==> src/rtl/dmem_arbiter_if.sv <==
// rtl/dmem_arbiter_if.sv - requester, response and data-memory signal bundle for dmem_arbiter
interface dmem_arbiter_if;
    logic        req_valid_0;
    logic        req_valid_1;
    logic        req_we_0;
    logic        req_we_1;
    logic [31:0] req_addr_0;
    logic [31:0] req_addr_1;
    logic [31:0] req_wdata_0;
    logic [31:0] req_wdata_1;
    logic [2:0]  req_funct3_0;
    logic [2:0]  req_funct3_1;
    logic        req_ready_0;
    logic        req_ready_1;
    logic        rsp_valid_0;
    logic        rsp_valid_1;
    logic [31:0] rsp_rdata;
    logic        rsp_err;
    logic        dm_mem_write;
    logic        dm_mem_read;
    logic [31:0] dm_address;
    logic [31:0] dm_write_data;
    logic [2:0]  dm_funct3;
    logic [31:0] dm_read_data;

    modport slave (
        input  req_valid_0, req_valid_1, req_we_0, req_we_1,
        input  req_addr_0, req_addr_1, req_wdata_0, req_wdata_1,
        input  req_funct3_0, req_funct3_1, dm_read_data,
        output req_ready_0, req_ready_1, rsp_valid_0, rsp_valid_1,
        output rsp_rdata, rsp_err,
        output dm_mem_write, dm_mem_read, dm_address, dm_write_data, dm_funct3
    );

    modport master (
        output req_valid_0, req_valid_1, req_we_0, req_we_1,
        output req_addr_0, req_addr_1, req_wdata_0, req_wdata_1,
        output req_funct3_0, req_funct3_1, dm_read_data,
        input  req_ready_0, req_ready_1, rsp_valid_0, rsp_valid_1,
        input  rsp_rdata, rsp_err,
        input  dm_mem_write, dm_mem_read, dm_address, dm_write_data, dm_funct3
    );
endinterface

==> src/rtl/dmem_arbiter.sv <==
// rtl/dmem_arbiter.sv - round-robin two-port arbiter and access sequencer for the data memory
// Defining DMEM_ARB_CHECK_EN adds word-size, alignment and range checking of accepted requests.
module dmem_arbiter #(
    parameter int ADDR_LIMIT = 4096
) (
    input  logic          clk,
    input  logic          rst_n,
    dmem_arbiter_if.slave bus
);

`ifdef DMEM_ARB_CHECK_EN
    localparam bit CHECK_EN = 1'b1;
`else
    localparam bit CHECK_EN = 1'b0;
`endif
    localparam logic [31:0] LAST_WORD = 32'(ADDR_LIMIT - 4);

    typedef enum logic [1:0] {
        IDLE   = 2'd0,
        ACCESS = 2'd1,
        RESP   = 2'd2
    } state_t;

    state_t      state;
    state_t      state_nxt;
    logic        owner;
    logic        last_grant;
    logic        lat_we;
    logic        lat_err;
    logic [31:0] lat_addr;
    logic [31:0] lat_wdata;
    logic [2:0]  lat_funct3;
    logic [31:0] rsp_rdata_q;
    logic        rsp_err_q;

    logic        grant_valid;
    logic        grant_port;
    logic        win_we;
    logic [31:0] win_addr;
    logic [31:0] win_wdata;
    logic [2:0]  win_funct3;
    logic        win_err;

    // Grant depends only on request valids and last_grant, never on memory or response signals.
    always_comb begin
        state_nxt   = state;
        grant_valid = 1'b0;
        grant_port  = 1'b0;
        case (state)
            IDLE: begin
                if (rst_n) begin
                    if (bus.req_valid_0 && bus.req_valid_1) begin
                        grant_valid = 1'b1;
                        grant_port  = ~last_grant;
                    end else if (bus.req_valid_0) begin
                        grant_valid = 1'b1;
                        grant_port  = 1'b0;
                    end else if (bus.req_valid_1) begin
                        grant_valid = 1'b1;
                        grant_port  = 1'b1;
                    end
                end
                if (grant_valid) begin
                    state_nxt = ACCESS;
                end
            end
            ACCESS:  state_nxt = RESP;
            RESP:    state_nxt = IDLE;
            default: state_nxt = IDLE;
        endcase
    end

    always_comb begin
        win_we     = bus.req_we_0;
        win_addr   = bus.req_addr_0;
        win_wdata  = bus.req_wdata_0;
        win_funct3 = bus.req_funct3_0;
        if (grant_port) begin
            win_we     = bus.req_we_1;
            win_addr   = bus.req_addr_1;
            win_wdata  = bus.req_wdata_1;
            win_funct3 = bus.req_funct3_1;
        end
        win_err = CHECK_EN && ((win_funct3 != 3'b010) || (win_addr[1:0] != 2'b00) ||
                               (win_addr > LAST_WORD));
    end

    always_ff @(posedge clk or negedge rst_n) begin
        if (!rst_n) begin
            state <= IDLE;
        end else begin
            state <= state_nxt;
        end
    end

    always_ff @(posedge clk or negedge rst_n) begin
        if (!rst_n) begin
            owner       <= 1'b0;
            last_grant  <= 1'b1;
            lat_we      <= 1'b0;
            lat_err     <= 1'b0;
            lat_addr    <= '0;
            lat_wdata   <= '0;
            lat_funct3  <= '0;
            rsp_rdata_q <= '0;
            rsp_err_q   <= 1'b0;
        end else begin
            if (grant_valid) begin
                owner      <= grant_port;
                lat_we     <= win_we;
                lat_err    <= win_err;
                lat_addr   <= win_addr;
                lat_wdata  <= win_wdata;
                lat_funct3 <= win_funct3;
            end
            // Stores and rejected accesses return zero data.
            if (state == ACCESS) begin
                last_grant  <= owner;
                rsp_rdata_q <= (lat_we || lat_err) ? 32'h0 : bus.dm_read_data;
                rsp_err_q   <= lat_err;
            end
        end
    end

    // Strobes decode straight from the state register so reset removes them asynchronously.
    assign bus.dm_mem_write  = (state == ACCESS) && lat_we && !lat_err;
    assign bus.dm_mem_read   = (state == ACCESS) && !lat_we && !lat_err;
    assign bus.dm_address    = lat_addr;
    assign bus.dm_write_data = lat_wdata;
    assign bus.dm_funct3     = lat_funct3;

    assign bus.req_ready_0   = grant_valid && !grant_port;
    assign bus.req_ready_1   = grant_valid && grant_port;
    assign bus.rsp_valid_0   = (state == RESP) && !owner;
    assign bus.rsp_valid_1   = (state == RESP) && owner;
    assign bus.rsp_rdata     = rsp_rdata_q;
    assign bus.rsp_err       = rsp_err_q;

endmodule
==> src/flat_wrapper.sv <==
// flat-port wrapper written by rule: the top's interface ports become plain ports
module dmem_arbiter_flat 
#(
    parameter int ADDR_LIMIT = 4096
)
  (clk, rst_n, bus_req_valid_0, bus_req_valid_1, bus_req_we_0, bus_req_we_1, bus_req_addr_0, bus_req_addr_1, bus_req_wdata_0, bus_req_wdata_1, bus_req_funct3_0, bus_req_funct3_1, bus_dm_read_data, bus_req_ready_0, bus_req_ready_1, bus_rsp_valid_0, bus_rsp_valid_1, bus_rsp_rdata, bus_rsp_err, bus_dm_mem_write, bus_dm_mem_read, bus_dm_address, bus_dm_write_data, bus_dm_funct3);
  dmem_arbiter_if bus_i ();
  input  logic clk;
  input  logic rst_n;
  input wire logic [$bits(bus_i.req_valid_0)-1:0] bus_req_valid_0;
  input wire logic [$bits(bus_i.req_valid_1)-1:0] bus_req_valid_1;
  input wire logic [$bits(bus_i.req_we_0)-1:0] bus_req_we_0;
  input wire logic [$bits(bus_i.req_we_1)-1:0] bus_req_we_1;
  input wire logic [$bits(bus_i.req_addr_0)-1:0] bus_req_addr_0;
  input wire logic [$bits(bus_i.req_addr_1)-1:0] bus_req_addr_1;
  input wire logic [$bits(bus_i.req_wdata_0)-1:0] bus_req_wdata_0;
  input wire logic [$bits(bus_i.req_wdata_1)-1:0] bus_req_wdata_1;
  input wire logic [$bits(bus_i.req_funct3_0)-1:0] bus_req_funct3_0;
  input wire logic [$bits(bus_i.req_funct3_1)-1:0] bus_req_funct3_1;
  input wire logic [$bits(bus_i.dm_read_data)-1:0] bus_dm_read_data;
  output wire logic [$bits(bus_i.req_ready_0)-1:0] bus_req_ready_0;
  output wire logic [$bits(bus_i.req_ready_1)-1:0] bus_req_ready_1;
  output wire logic [$bits(bus_i.rsp_valid_0)-1:0] bus_rsp_valid_0;
  output wire logic [$bits(bus_i.rsp_valid_1)-1:0] bus_rsp_valid_1;
  output wire logic [$bits(bus_i.rsp_rdata)-1:0] bus_rsp_rdata;
  output wire logic [$bits(bus_i.rsp_err)-1:0] bus_rsp_err;
  output wire logic [$bits(bus_i.dm_mem_write)-1:0] bus_dm_mem_write;
  output wire logic [$bits(bus_i.dm_mem_read)-1:0] bus_dm_mem_read;
  output wire logic [$bits(bus_i.dm_address)-1:0] bus_dm_address;
  output wire logic [$bits(bus_i.dm_write_data)-1:0] bus_dm_write_data;
  output wire logic [$bits(bus_i.dm_funct3)-1:0] bus_dm_funct3;
  assign bus_i.req_valid_0 = bus_req_valid_0;
  assign bus_i.req_valid_1 = bus_req_valid_1;
  assign bus_i.req_we_0 = bus_req_we_0;
  assign bus_i.req_we_1 = bus_req_we_1;
  assign bus_i.req_addr_0 = bus_req_addr_0;
  assign bus_i.req_addr_1 = bus_req_addr_1;
  assign bus_i.req_wdata_0 = bus_req_wdata_0;
  assign bus_i.req_wdata_1 = bus_req_wdata_1;
  assign bus_i.req_funct3_0 = bus_req_funct3_0;
  assign bus_i.req_funct3_1 = bus_req_funct3_1;
  assign bus_i.dm_read_data = bus_dm_read_data;
  assign bus_req_ready_0 = bus_i.req_ready_0;
  assign bus_req_ready_1 = bus_i.req_ready_1;
  assign bus_rsp_valid_0 = bus_i.rsp_valid_0;
  assign bus_rsp_valid_1 = bus_i.rsp_valid_1;
  assign bus_rsp_rdata = bus_i.rsp_rdata;
  assign bus_rsp_err = bus_i.rsp_err;
  assign bus_dm_mem_write = bus_i.dm_mem_write;
  assign bus_dm_mem_read = bus_i.dm_mem_read;
  assign bus_dm_address = bus_i.dm_address;
  assign bus_dm_write_data = bus_i.dm_write_data;
  assign bus_dm_funct3 = bus_i.dm_funct3;
  dmem_arbiter #(.ADDR_LIMIT(ADDR_LIMIT)) u_core (.clk(clk), .rst_n(rst_n), .bus(bus_i));
endmodule
==> config.mk <==
export PLATFORM = asap7
export DESIGN_NAME = dmem_arbiter_flat
export DESIGN_NICKNAME = d
export VERILOG_FILES = /design/src/rtl/dmem_arbiter_if.sv /design/src/rtl/dmem_arbiter.sv /design/src/flat_wrapper.sv
export SDC_FILE = /design/constraint.sdc
export NUM_CORES = 1
export LEC_CHECK = 0
export ABC_AREA = 1
export BUFFER_PORTS_ARGS = -buffer_cell BUFx4_ASAP7_75t_R
export CAP_MARGIN = 30
export CORE_ASPECT_RATIO = 1.2
export CORE_MARGIN = 1
export CORE_UTILIZATION = 50
export CORNER = WC
export CTS_CLUSTER_SIZE = 24
export DETAILED_ROUTE_END_ITERATION = 6
export GPL_TIMING_DRIVEN = 0
export PLACE_DENSITY = 0.85
export SYNTH_ARGS = -nofsm -noshare
export SYNTH_HDL_FRONTEND = slang
export SYNTH_SLANG_ARGS = --single-unit
==> constraint.sdc <==
# times in ps, capacitances in fF
create_clock -name clk -period 749 [get_ports clk]
set_clock_uncertainty 5 [all_clocks]
set_input_delay 149.8 -clock clk [delete_from_list [all_inputs] [get_ports clk]]
set_output_delay 149.8 -clock clk [all_outputs]
set_load 10 [all_outputs]
==> results of run 1 <==
metal layers:
| metal | part of all wire | routed length, um |
|---|---|---|
| M7 | 0 | 0 |
| M6 | 0 | 0 |
| M5 | 0.092 | 198 |
| M4 | 0.16 | 340 |
| M3 | 0.44 | 942 |
| M2 | 0.31 | 662 |
worst min-delay path by stage:
| stage | start | end | slack [ps] | cells after the start |
|---|---|---|---|---|
| 2_1_floorplan | u_core.bus.dm_address[27]$_DFFE_PN0P_ | u_core.bus.dm_address[27]$_DFFE_PN0P_ | 97 | 3 |
| 3_3_place_gp | u_core.bus.rsp_rdata[30]$_DFFE_PN0P_ | u_core.bus.rsp_rdata[30]$_DFFE_PN0P_ | 98 | 2 |
| 3_5_place_dp | u_core.bus.rsp_rdata[20]$_DFFE_PN0P_ | u_core.bus.rsp_rdata[20]$_DFFE_PN0P_ | 98 | 2 |
| 4_1_cts | rst_n | u_core.bus.rsp_rdata[10]$_DFFE_PN0P_ | 43 | 1 |
| 5_1_grt | rst_n | u_core.bus.rsp_rdata[10]$_DFFE_PN0P_ | 35 | 1 |
| 6_report | rst_n | u_core.bus.rsp_rdata[10]$_DFFE_PN0P_ | 36 | 1 |
synth_stat cells:
| cell | count | area, um^2 |
|---|---|---|
| NOR2x1 | 2 | 0.175 |
| NOR2x2 | 1 | 0.146 |
| DFFASRHQNx1 | 104 | 39.4 |
| BUFx4f | 2 | 0.233 |
| NAND3x1 | 59 | 9.46 |
| AO22x1 | 32 | 4.20 |
| NAND2x1 | 69 | 6.04 |
| TIELOx1 | 1 | 0.0437 |
| AOI21x1 | 138 | 16.1 |
| AND3x1 | 2 | 0.175 |
| AO21x1 | 3 | 0.262 |
| INVx1 | 106 | 4.64 |
| TIEHIx1 | 1 | 0.0437 |
| INVx2 | 2 | 0.117 |
| BUFx6f | 5 | 0.729 |
| BUFx12f | 2 | 0.525 |
| AND2x2 | 2 | 0.175 |
| BUFx3 | 15 | 1.31 |
| BUFx2 | 20 | 1.46 |
| NAND2x2 | 2 | 0.292 |
| BUFx4 | 1 | 0.102 |
| NAND3x2 | 9 | 2.62 |
| AOI211x1 | 1 | 0.175 |
metrics by stage:
step | instances | worst slack, ps
3_5_place_dp | 1066 | -3.34
2_1_floorplan | 682 | 227
4_1_cts | 1084 | 0.266
3_3_place_gp | 1064 | -54.2
5_1_grt | 1083 | 17.0
6_report | 1083 | 37.9
power breakdown:
part	total (mW)	leakage, nW	switching [mW]	internal [mW]
clock network	0.0685	25.6	0.0468	0.0217
logic	0.465	945	0.310	0.154
registers	0.219	243	0.0297	0.189
total	0.752	1210	0.386	0.364
flip-flops by register name, summed over array words and instances, names as in the netlist:
name	cells
u_core.bus.rsp_rdata	32
u_core.bus.dm_address	32
u_core.bus.dm_funct3	3
u_core.lat_we	1
u_core.bus.dm_write_data	32
u_core.owner	1
u_core.state	2
u_core.last_grant	1
kinds of logic (layout without fill, tap and decap cells):
family,Yosys count,in the layout,synth area share
DFF,104,104,0.446
AOI/OAI and AO/OA,174,174,0.234
and+or+nand+nor,146,146,0.216
buffers and inverters,153,448,0.103
other,2,105,0.000989
area by class of cell:
cell class / count / area (um^2)
buffer: 45 / 4.36
clock buffer: 9 / 0.919
clock inverter: 7 / 1.09
fill: 927 / 45.9
inverter: 108 / 4.75
multi-input combinational: 320 / 39.8
sequential: 104 / 39.4
tap: 106 / 3.09
tie: 105 / 4.59
timing repair buffer: 279 / 29.2
what timing repair did:
item | CTS | global route
gates cloned | 2 | 0
setup buffers | 0 | 0
resized for setup | 0 | 1
pin swaps | 0 | 0
endpoints found under the setup margin | 1 | 1
==> qor.csv, run 1 <==
metric,value,unit
cts_tree,built,
r2r_slack,350,ps
clock.fmax,1410,MHz
fin_setup_tns,0,ps
routed_via_density,6.21,
hold_buffers,0,
crit_path_cell_trace,BUFx6f -> BUFx16f -> NAND2x2 -> AO21x1 -> BUFx3 -> BUFx12f -> BUFx12f -> AND2x2 -> BUFx4,
startpoint,rst_n,
fin_hold_ws,36.3,ps
slowest_stage,BUFx16f,
crit_cells,9,
final_common_cell,BUFx4,
gp_congestion,0.583,
synth-seq-area-share,0.446,
drive_gt1_frac,0.364,
clk_path_buf_depth,2,
finalSetupViolCount,0,
use_m4,0.0631,
drv_slew,0,
status,"complete, no violations",
grtUsageTotal,0.112,
yosysUniqueCellTypes,23,
dieArea,234,um^2
use_m3,0.201,
netlist_instances,579,
leakagePower,1210,nW
hold_class,in2async,
r2r_start,u_core.state[0]$_DFFE_PN0P_,
portBuffers,276,
num_vias,6728,
route.detailed.drc,0,
core_area,173,um^2
grt_remaining_overflow,0,
cp_data_required_time,594,ps
reg2reg_depth,7,
period_needed,711,ps
worstSetupPathType,in2out,
syn_area,88.4,um^2
antenna_cells,0,
rows,53,
fin_nets,1144,
endpoint_kind,output port,
final_cell_mix,"BUFx4, AOI21x1, INVx1, DFFASRHQNx1, TIEHIx1",
drtIter0Drc,131,
maxSlewHeadroom,0.616,
cts_htree_levels,3,
antenna_left,0,
synth-seq-cells,104,
hold_viol_final,0,
p_total,752,uW
post_synth.cell_area_avg,0.153,um^2
routedWlPerCell,1.98,um
period_share,0.949,
area_delta_synth_final,43.9,%
dp_hpwl,1730,um
cts_inserted_buffers,9,
cp-start-kind,input pin,
worst-path-buf-inv,6,
routed_wl,2140,um
ys_warn_count,1,
die_h,16.6,um
grtUsagem2,0.226,
clk_pin_slew,48,ps
root_buffer,BUFx4,
start_util,0.511,
rsz0062_at_grt,false,
grt_first_pass_wirelength,3280,um
io_pins,278,
max_cap_viol_count,0,
fin_area,127,um^2
cp_max_fo,39,
cp_common_cell,BUFx12f,
critPathCapture,bus_req_ready_0,
critical-path-max-stage-delay,62,ps
arrival,556,ps
grt_most_used_layer,M2,
clkSinkCount,104,
powerDensity,5910,mW/mm^2
fin_util,0.735,
worst_slew_pin_slew,123,ps
die_w,14.1,um
ir_worst_vdd,0.00183,V
path_delay_family,buffers and inverters,
clk_latency,99,ps
grt_max_degree,39,
dr.pass1.iters,4,
timing.rr.end,u_core.bus.dm_address[16]$_DFFE_PN0P_,
placed_area,125,um^2
grt_pass1_vias,6394,
Power figures use the tool's default switching activity.
==> run 2: changes to the inputs <==
Settings changed: CELL_PAD_IN_SITES_DETAIL_PLACEMENT set to 1, CELL_PAD_IN_SITES_GLOBAL_PLACEMENT set to 1, CORE_UTILIZATION 50 to 42, PLACE_DENSITY 0.85 to 0.91.
==> run 2 against run 1 <==
First-iteration DRC count is 14% lower. Flip-flop and latch count stayed put. Setup slack better by 27 ps. Largest cell class unchanged. Clock power is 5.0% higher. Global-route usage is 0.23 points lower. Register-to-register slack hardly changed. Hold slack better by 15 ps. Total power is 0.76% higher. Routed wire length is 13% higher. Die area is 16% higher. Critical path type unchanged. Critical path depth is 1 lower.
==> qor.csv, run 2 (synthesized netlist as in run 1, its figures left out) <==
metric,value,unit
status,"complete, no violations",
cts_htree_levels,3,
r2r_start,u_core.state[0]$_DFFE_PN0P_,
die_w,15.2,um
powerDensity,5950,mW/mm^2
clk_path_buf_depth,2,
finalSetupViolCount,0,
arrival,530,ps
grt_max_degree,44,
worst-path-buf-inv,5,
hold_buffers,0,
timing.rr.end,u_core.bus.dm_address[28]$_DFFE_PN0P_,
start_util,0.429,
dr.pass1.iters,3,
drive_gt1_frac,0.364,
routedWlPerCell,2.21,um
fin_util,0.617,
root_buffer,BUFx4,
pwr-share-seq,0.289,
cts_tree,built,
clkPwrFrac,0.095,
cp_data_required_time,594,ps
ir_worst_vdd,0.00214,V
hold_viol_final,0,
leakagePower,1210,nW
final_cell_mix,"BUFx4, AOI21x1, INVx1, DFFASRHQNx1, TIEHIx1",
critical-path-max-stage-delay,67,ps
cts_resized,0,
period_needed,684,ps
p_comb_frac,0.616,
r2r_slack,348,ps
grt_pass1_vias,7032,
slowest_stage,BUFx5,
portBuffers,276,
cp_common_cell,BUFx12f,
area_delta_synth_final,43.9,%
dp_hpwl,2000,um
clk_latency,100,ps
max_cap_viol_count,0,
crit_path_cell_trace,BUFx5 -> NAND2x2 -> AO21x1 -> BUFx3 -> BUFx12f -> BUFx12f -> AND2x2 -> BUFx4,
worst_slew_pin_slew,161,ps
fin_setup_tns,0,ps
endpoint_kind,output port,
grt_first_pass_wirelength,3710,um
dieArea,273,um^2
swShare,0.517,
cp_max_fo,43,
die_h,17.9,um
core_area,206,um^2
clkSinkCount,104,
worstSetupPathType,in2out,
clock.fmax,1460,MHz
num_vias,6684,
clk_pin_slew,50,ps
p_switching,391,uW
rsz0062_at_grt,false,
fillerInstances,1535,
grt_remaining_overflow,0,
routed_wl,2420,um
path_delay_family,buffers and inverters,
rows,58,
fin_nets,1143,
cp-start-kind,input pin,
routed_via_density,6.12,
cts_setup_buffers,0,
antenna_left,0,
period_share,0.914,
io_pins,278,
hold_class,in2async,
maxSlewHeadroom,0.498,
antenna_cells,0,
gp_congestion,0.553,
grtUsageTotal,0.109,
cts_inserted_buffers,9,
reg2reg_depth,7,
power.internal,365,uW
drv_slew,0,
route.detailed.drc,0,
final_common_cell,BUFx4,
drtIter0Drc,113,
[run 2: changes by cell type in the layout (fill, tap and decap cells not counted), sizes merged]
cell  previous run  this run
BUF            333       332
[run 2: final cells by class]
cell class | instances | area [um^2] | share of cell area
Inverter | 108 | 4.75 | 0.0373
Multi-Input combinational cell | 320 | 39.8 | 0.313
Buffer | 45 | 4.36 | 0.0342
Timing Repair Buffer | 278 | 28.8 | 0.226
Tie cell | 105 | 4.59 | 0.0361
Sequential cell | 104 | 39.4 | 0.310
Clock buffer | 9 | 0.919 | 0.00722
Tap cell | 116 | 3.38 | 0.0266
Clock inverter | 7 | 1.21 | 0.00951
[run 2: how the worst max path moves through the flow]
stage / from / end / slack [ps] / cells after the start
after floorplan: bus_req_valid_1 / bus_req_ready_0 / 227 / 6
after global placement: rst_n / bus_req_ready_0 / -52 / 8
after detailed placement: rst_n / bus_req_ready_0 / 71 / 8
after CTS: rst_n / bus_req_ready_0 / 71 / 8
after global routing: rst_n / bus_req_ready_0 / 45 / 8
final: rst_n / bus_req_ready_0 / 65 / 8
[run 2: layer usage]
metal	wire length, um	vias to the layer above	global-route usage
M3	1210	424	0.227
M4	295	186	0.0501
M5	220	4	0.0605
M2	692	3536	0.199
M7	0	-	0
M1	-	2532	-
M6	0	2	0
[run 2: worst reg2reg max path, delay by kind of cell (launching register included)]
family | cells | stage delay, ps
compound gates | 2 | 47
buf+inv | 3 | 125
flops | 1 | 135
simple gates | 2 | 63
[run 2: stage by stage]
step	cells	worst slack (ps)	power (mW)	hold WS, ps	area, um^2
5_1_grt	1092	45.5	0.783	45.6	127
3_3_place_gp	1074	-52.3	0.686	98.0	124
6_report	1092	64.5	0.758	51.5	127
2_1_floorplan	682	227	0.556	96.7	92.9
3_5_place_dp	1076	71.5	0.693	98.2	125
4_1_cts	1092	70.8	0.763	54.4	127
[run 2: power by group through the flow]
| stage | Combinational, mW | Clock [mW] | Sequential (mW) |
|---|---|---|---|
| 2_1_floorplan | 0.336 | 0 | 0.219 |
| 3_3_place_gp | 0.465 | 0 | 0.222 |
| 3_5_place_dp | 0.469 | 0 | 0.223 |
| 4_1_cts | 0.471 | 0.0731 | 0.220 |
| 5_1_grt | 0.483 | 0.0775 | 0.222 |
| 6_report | 0.467 | 0.0719 | 0.219 |
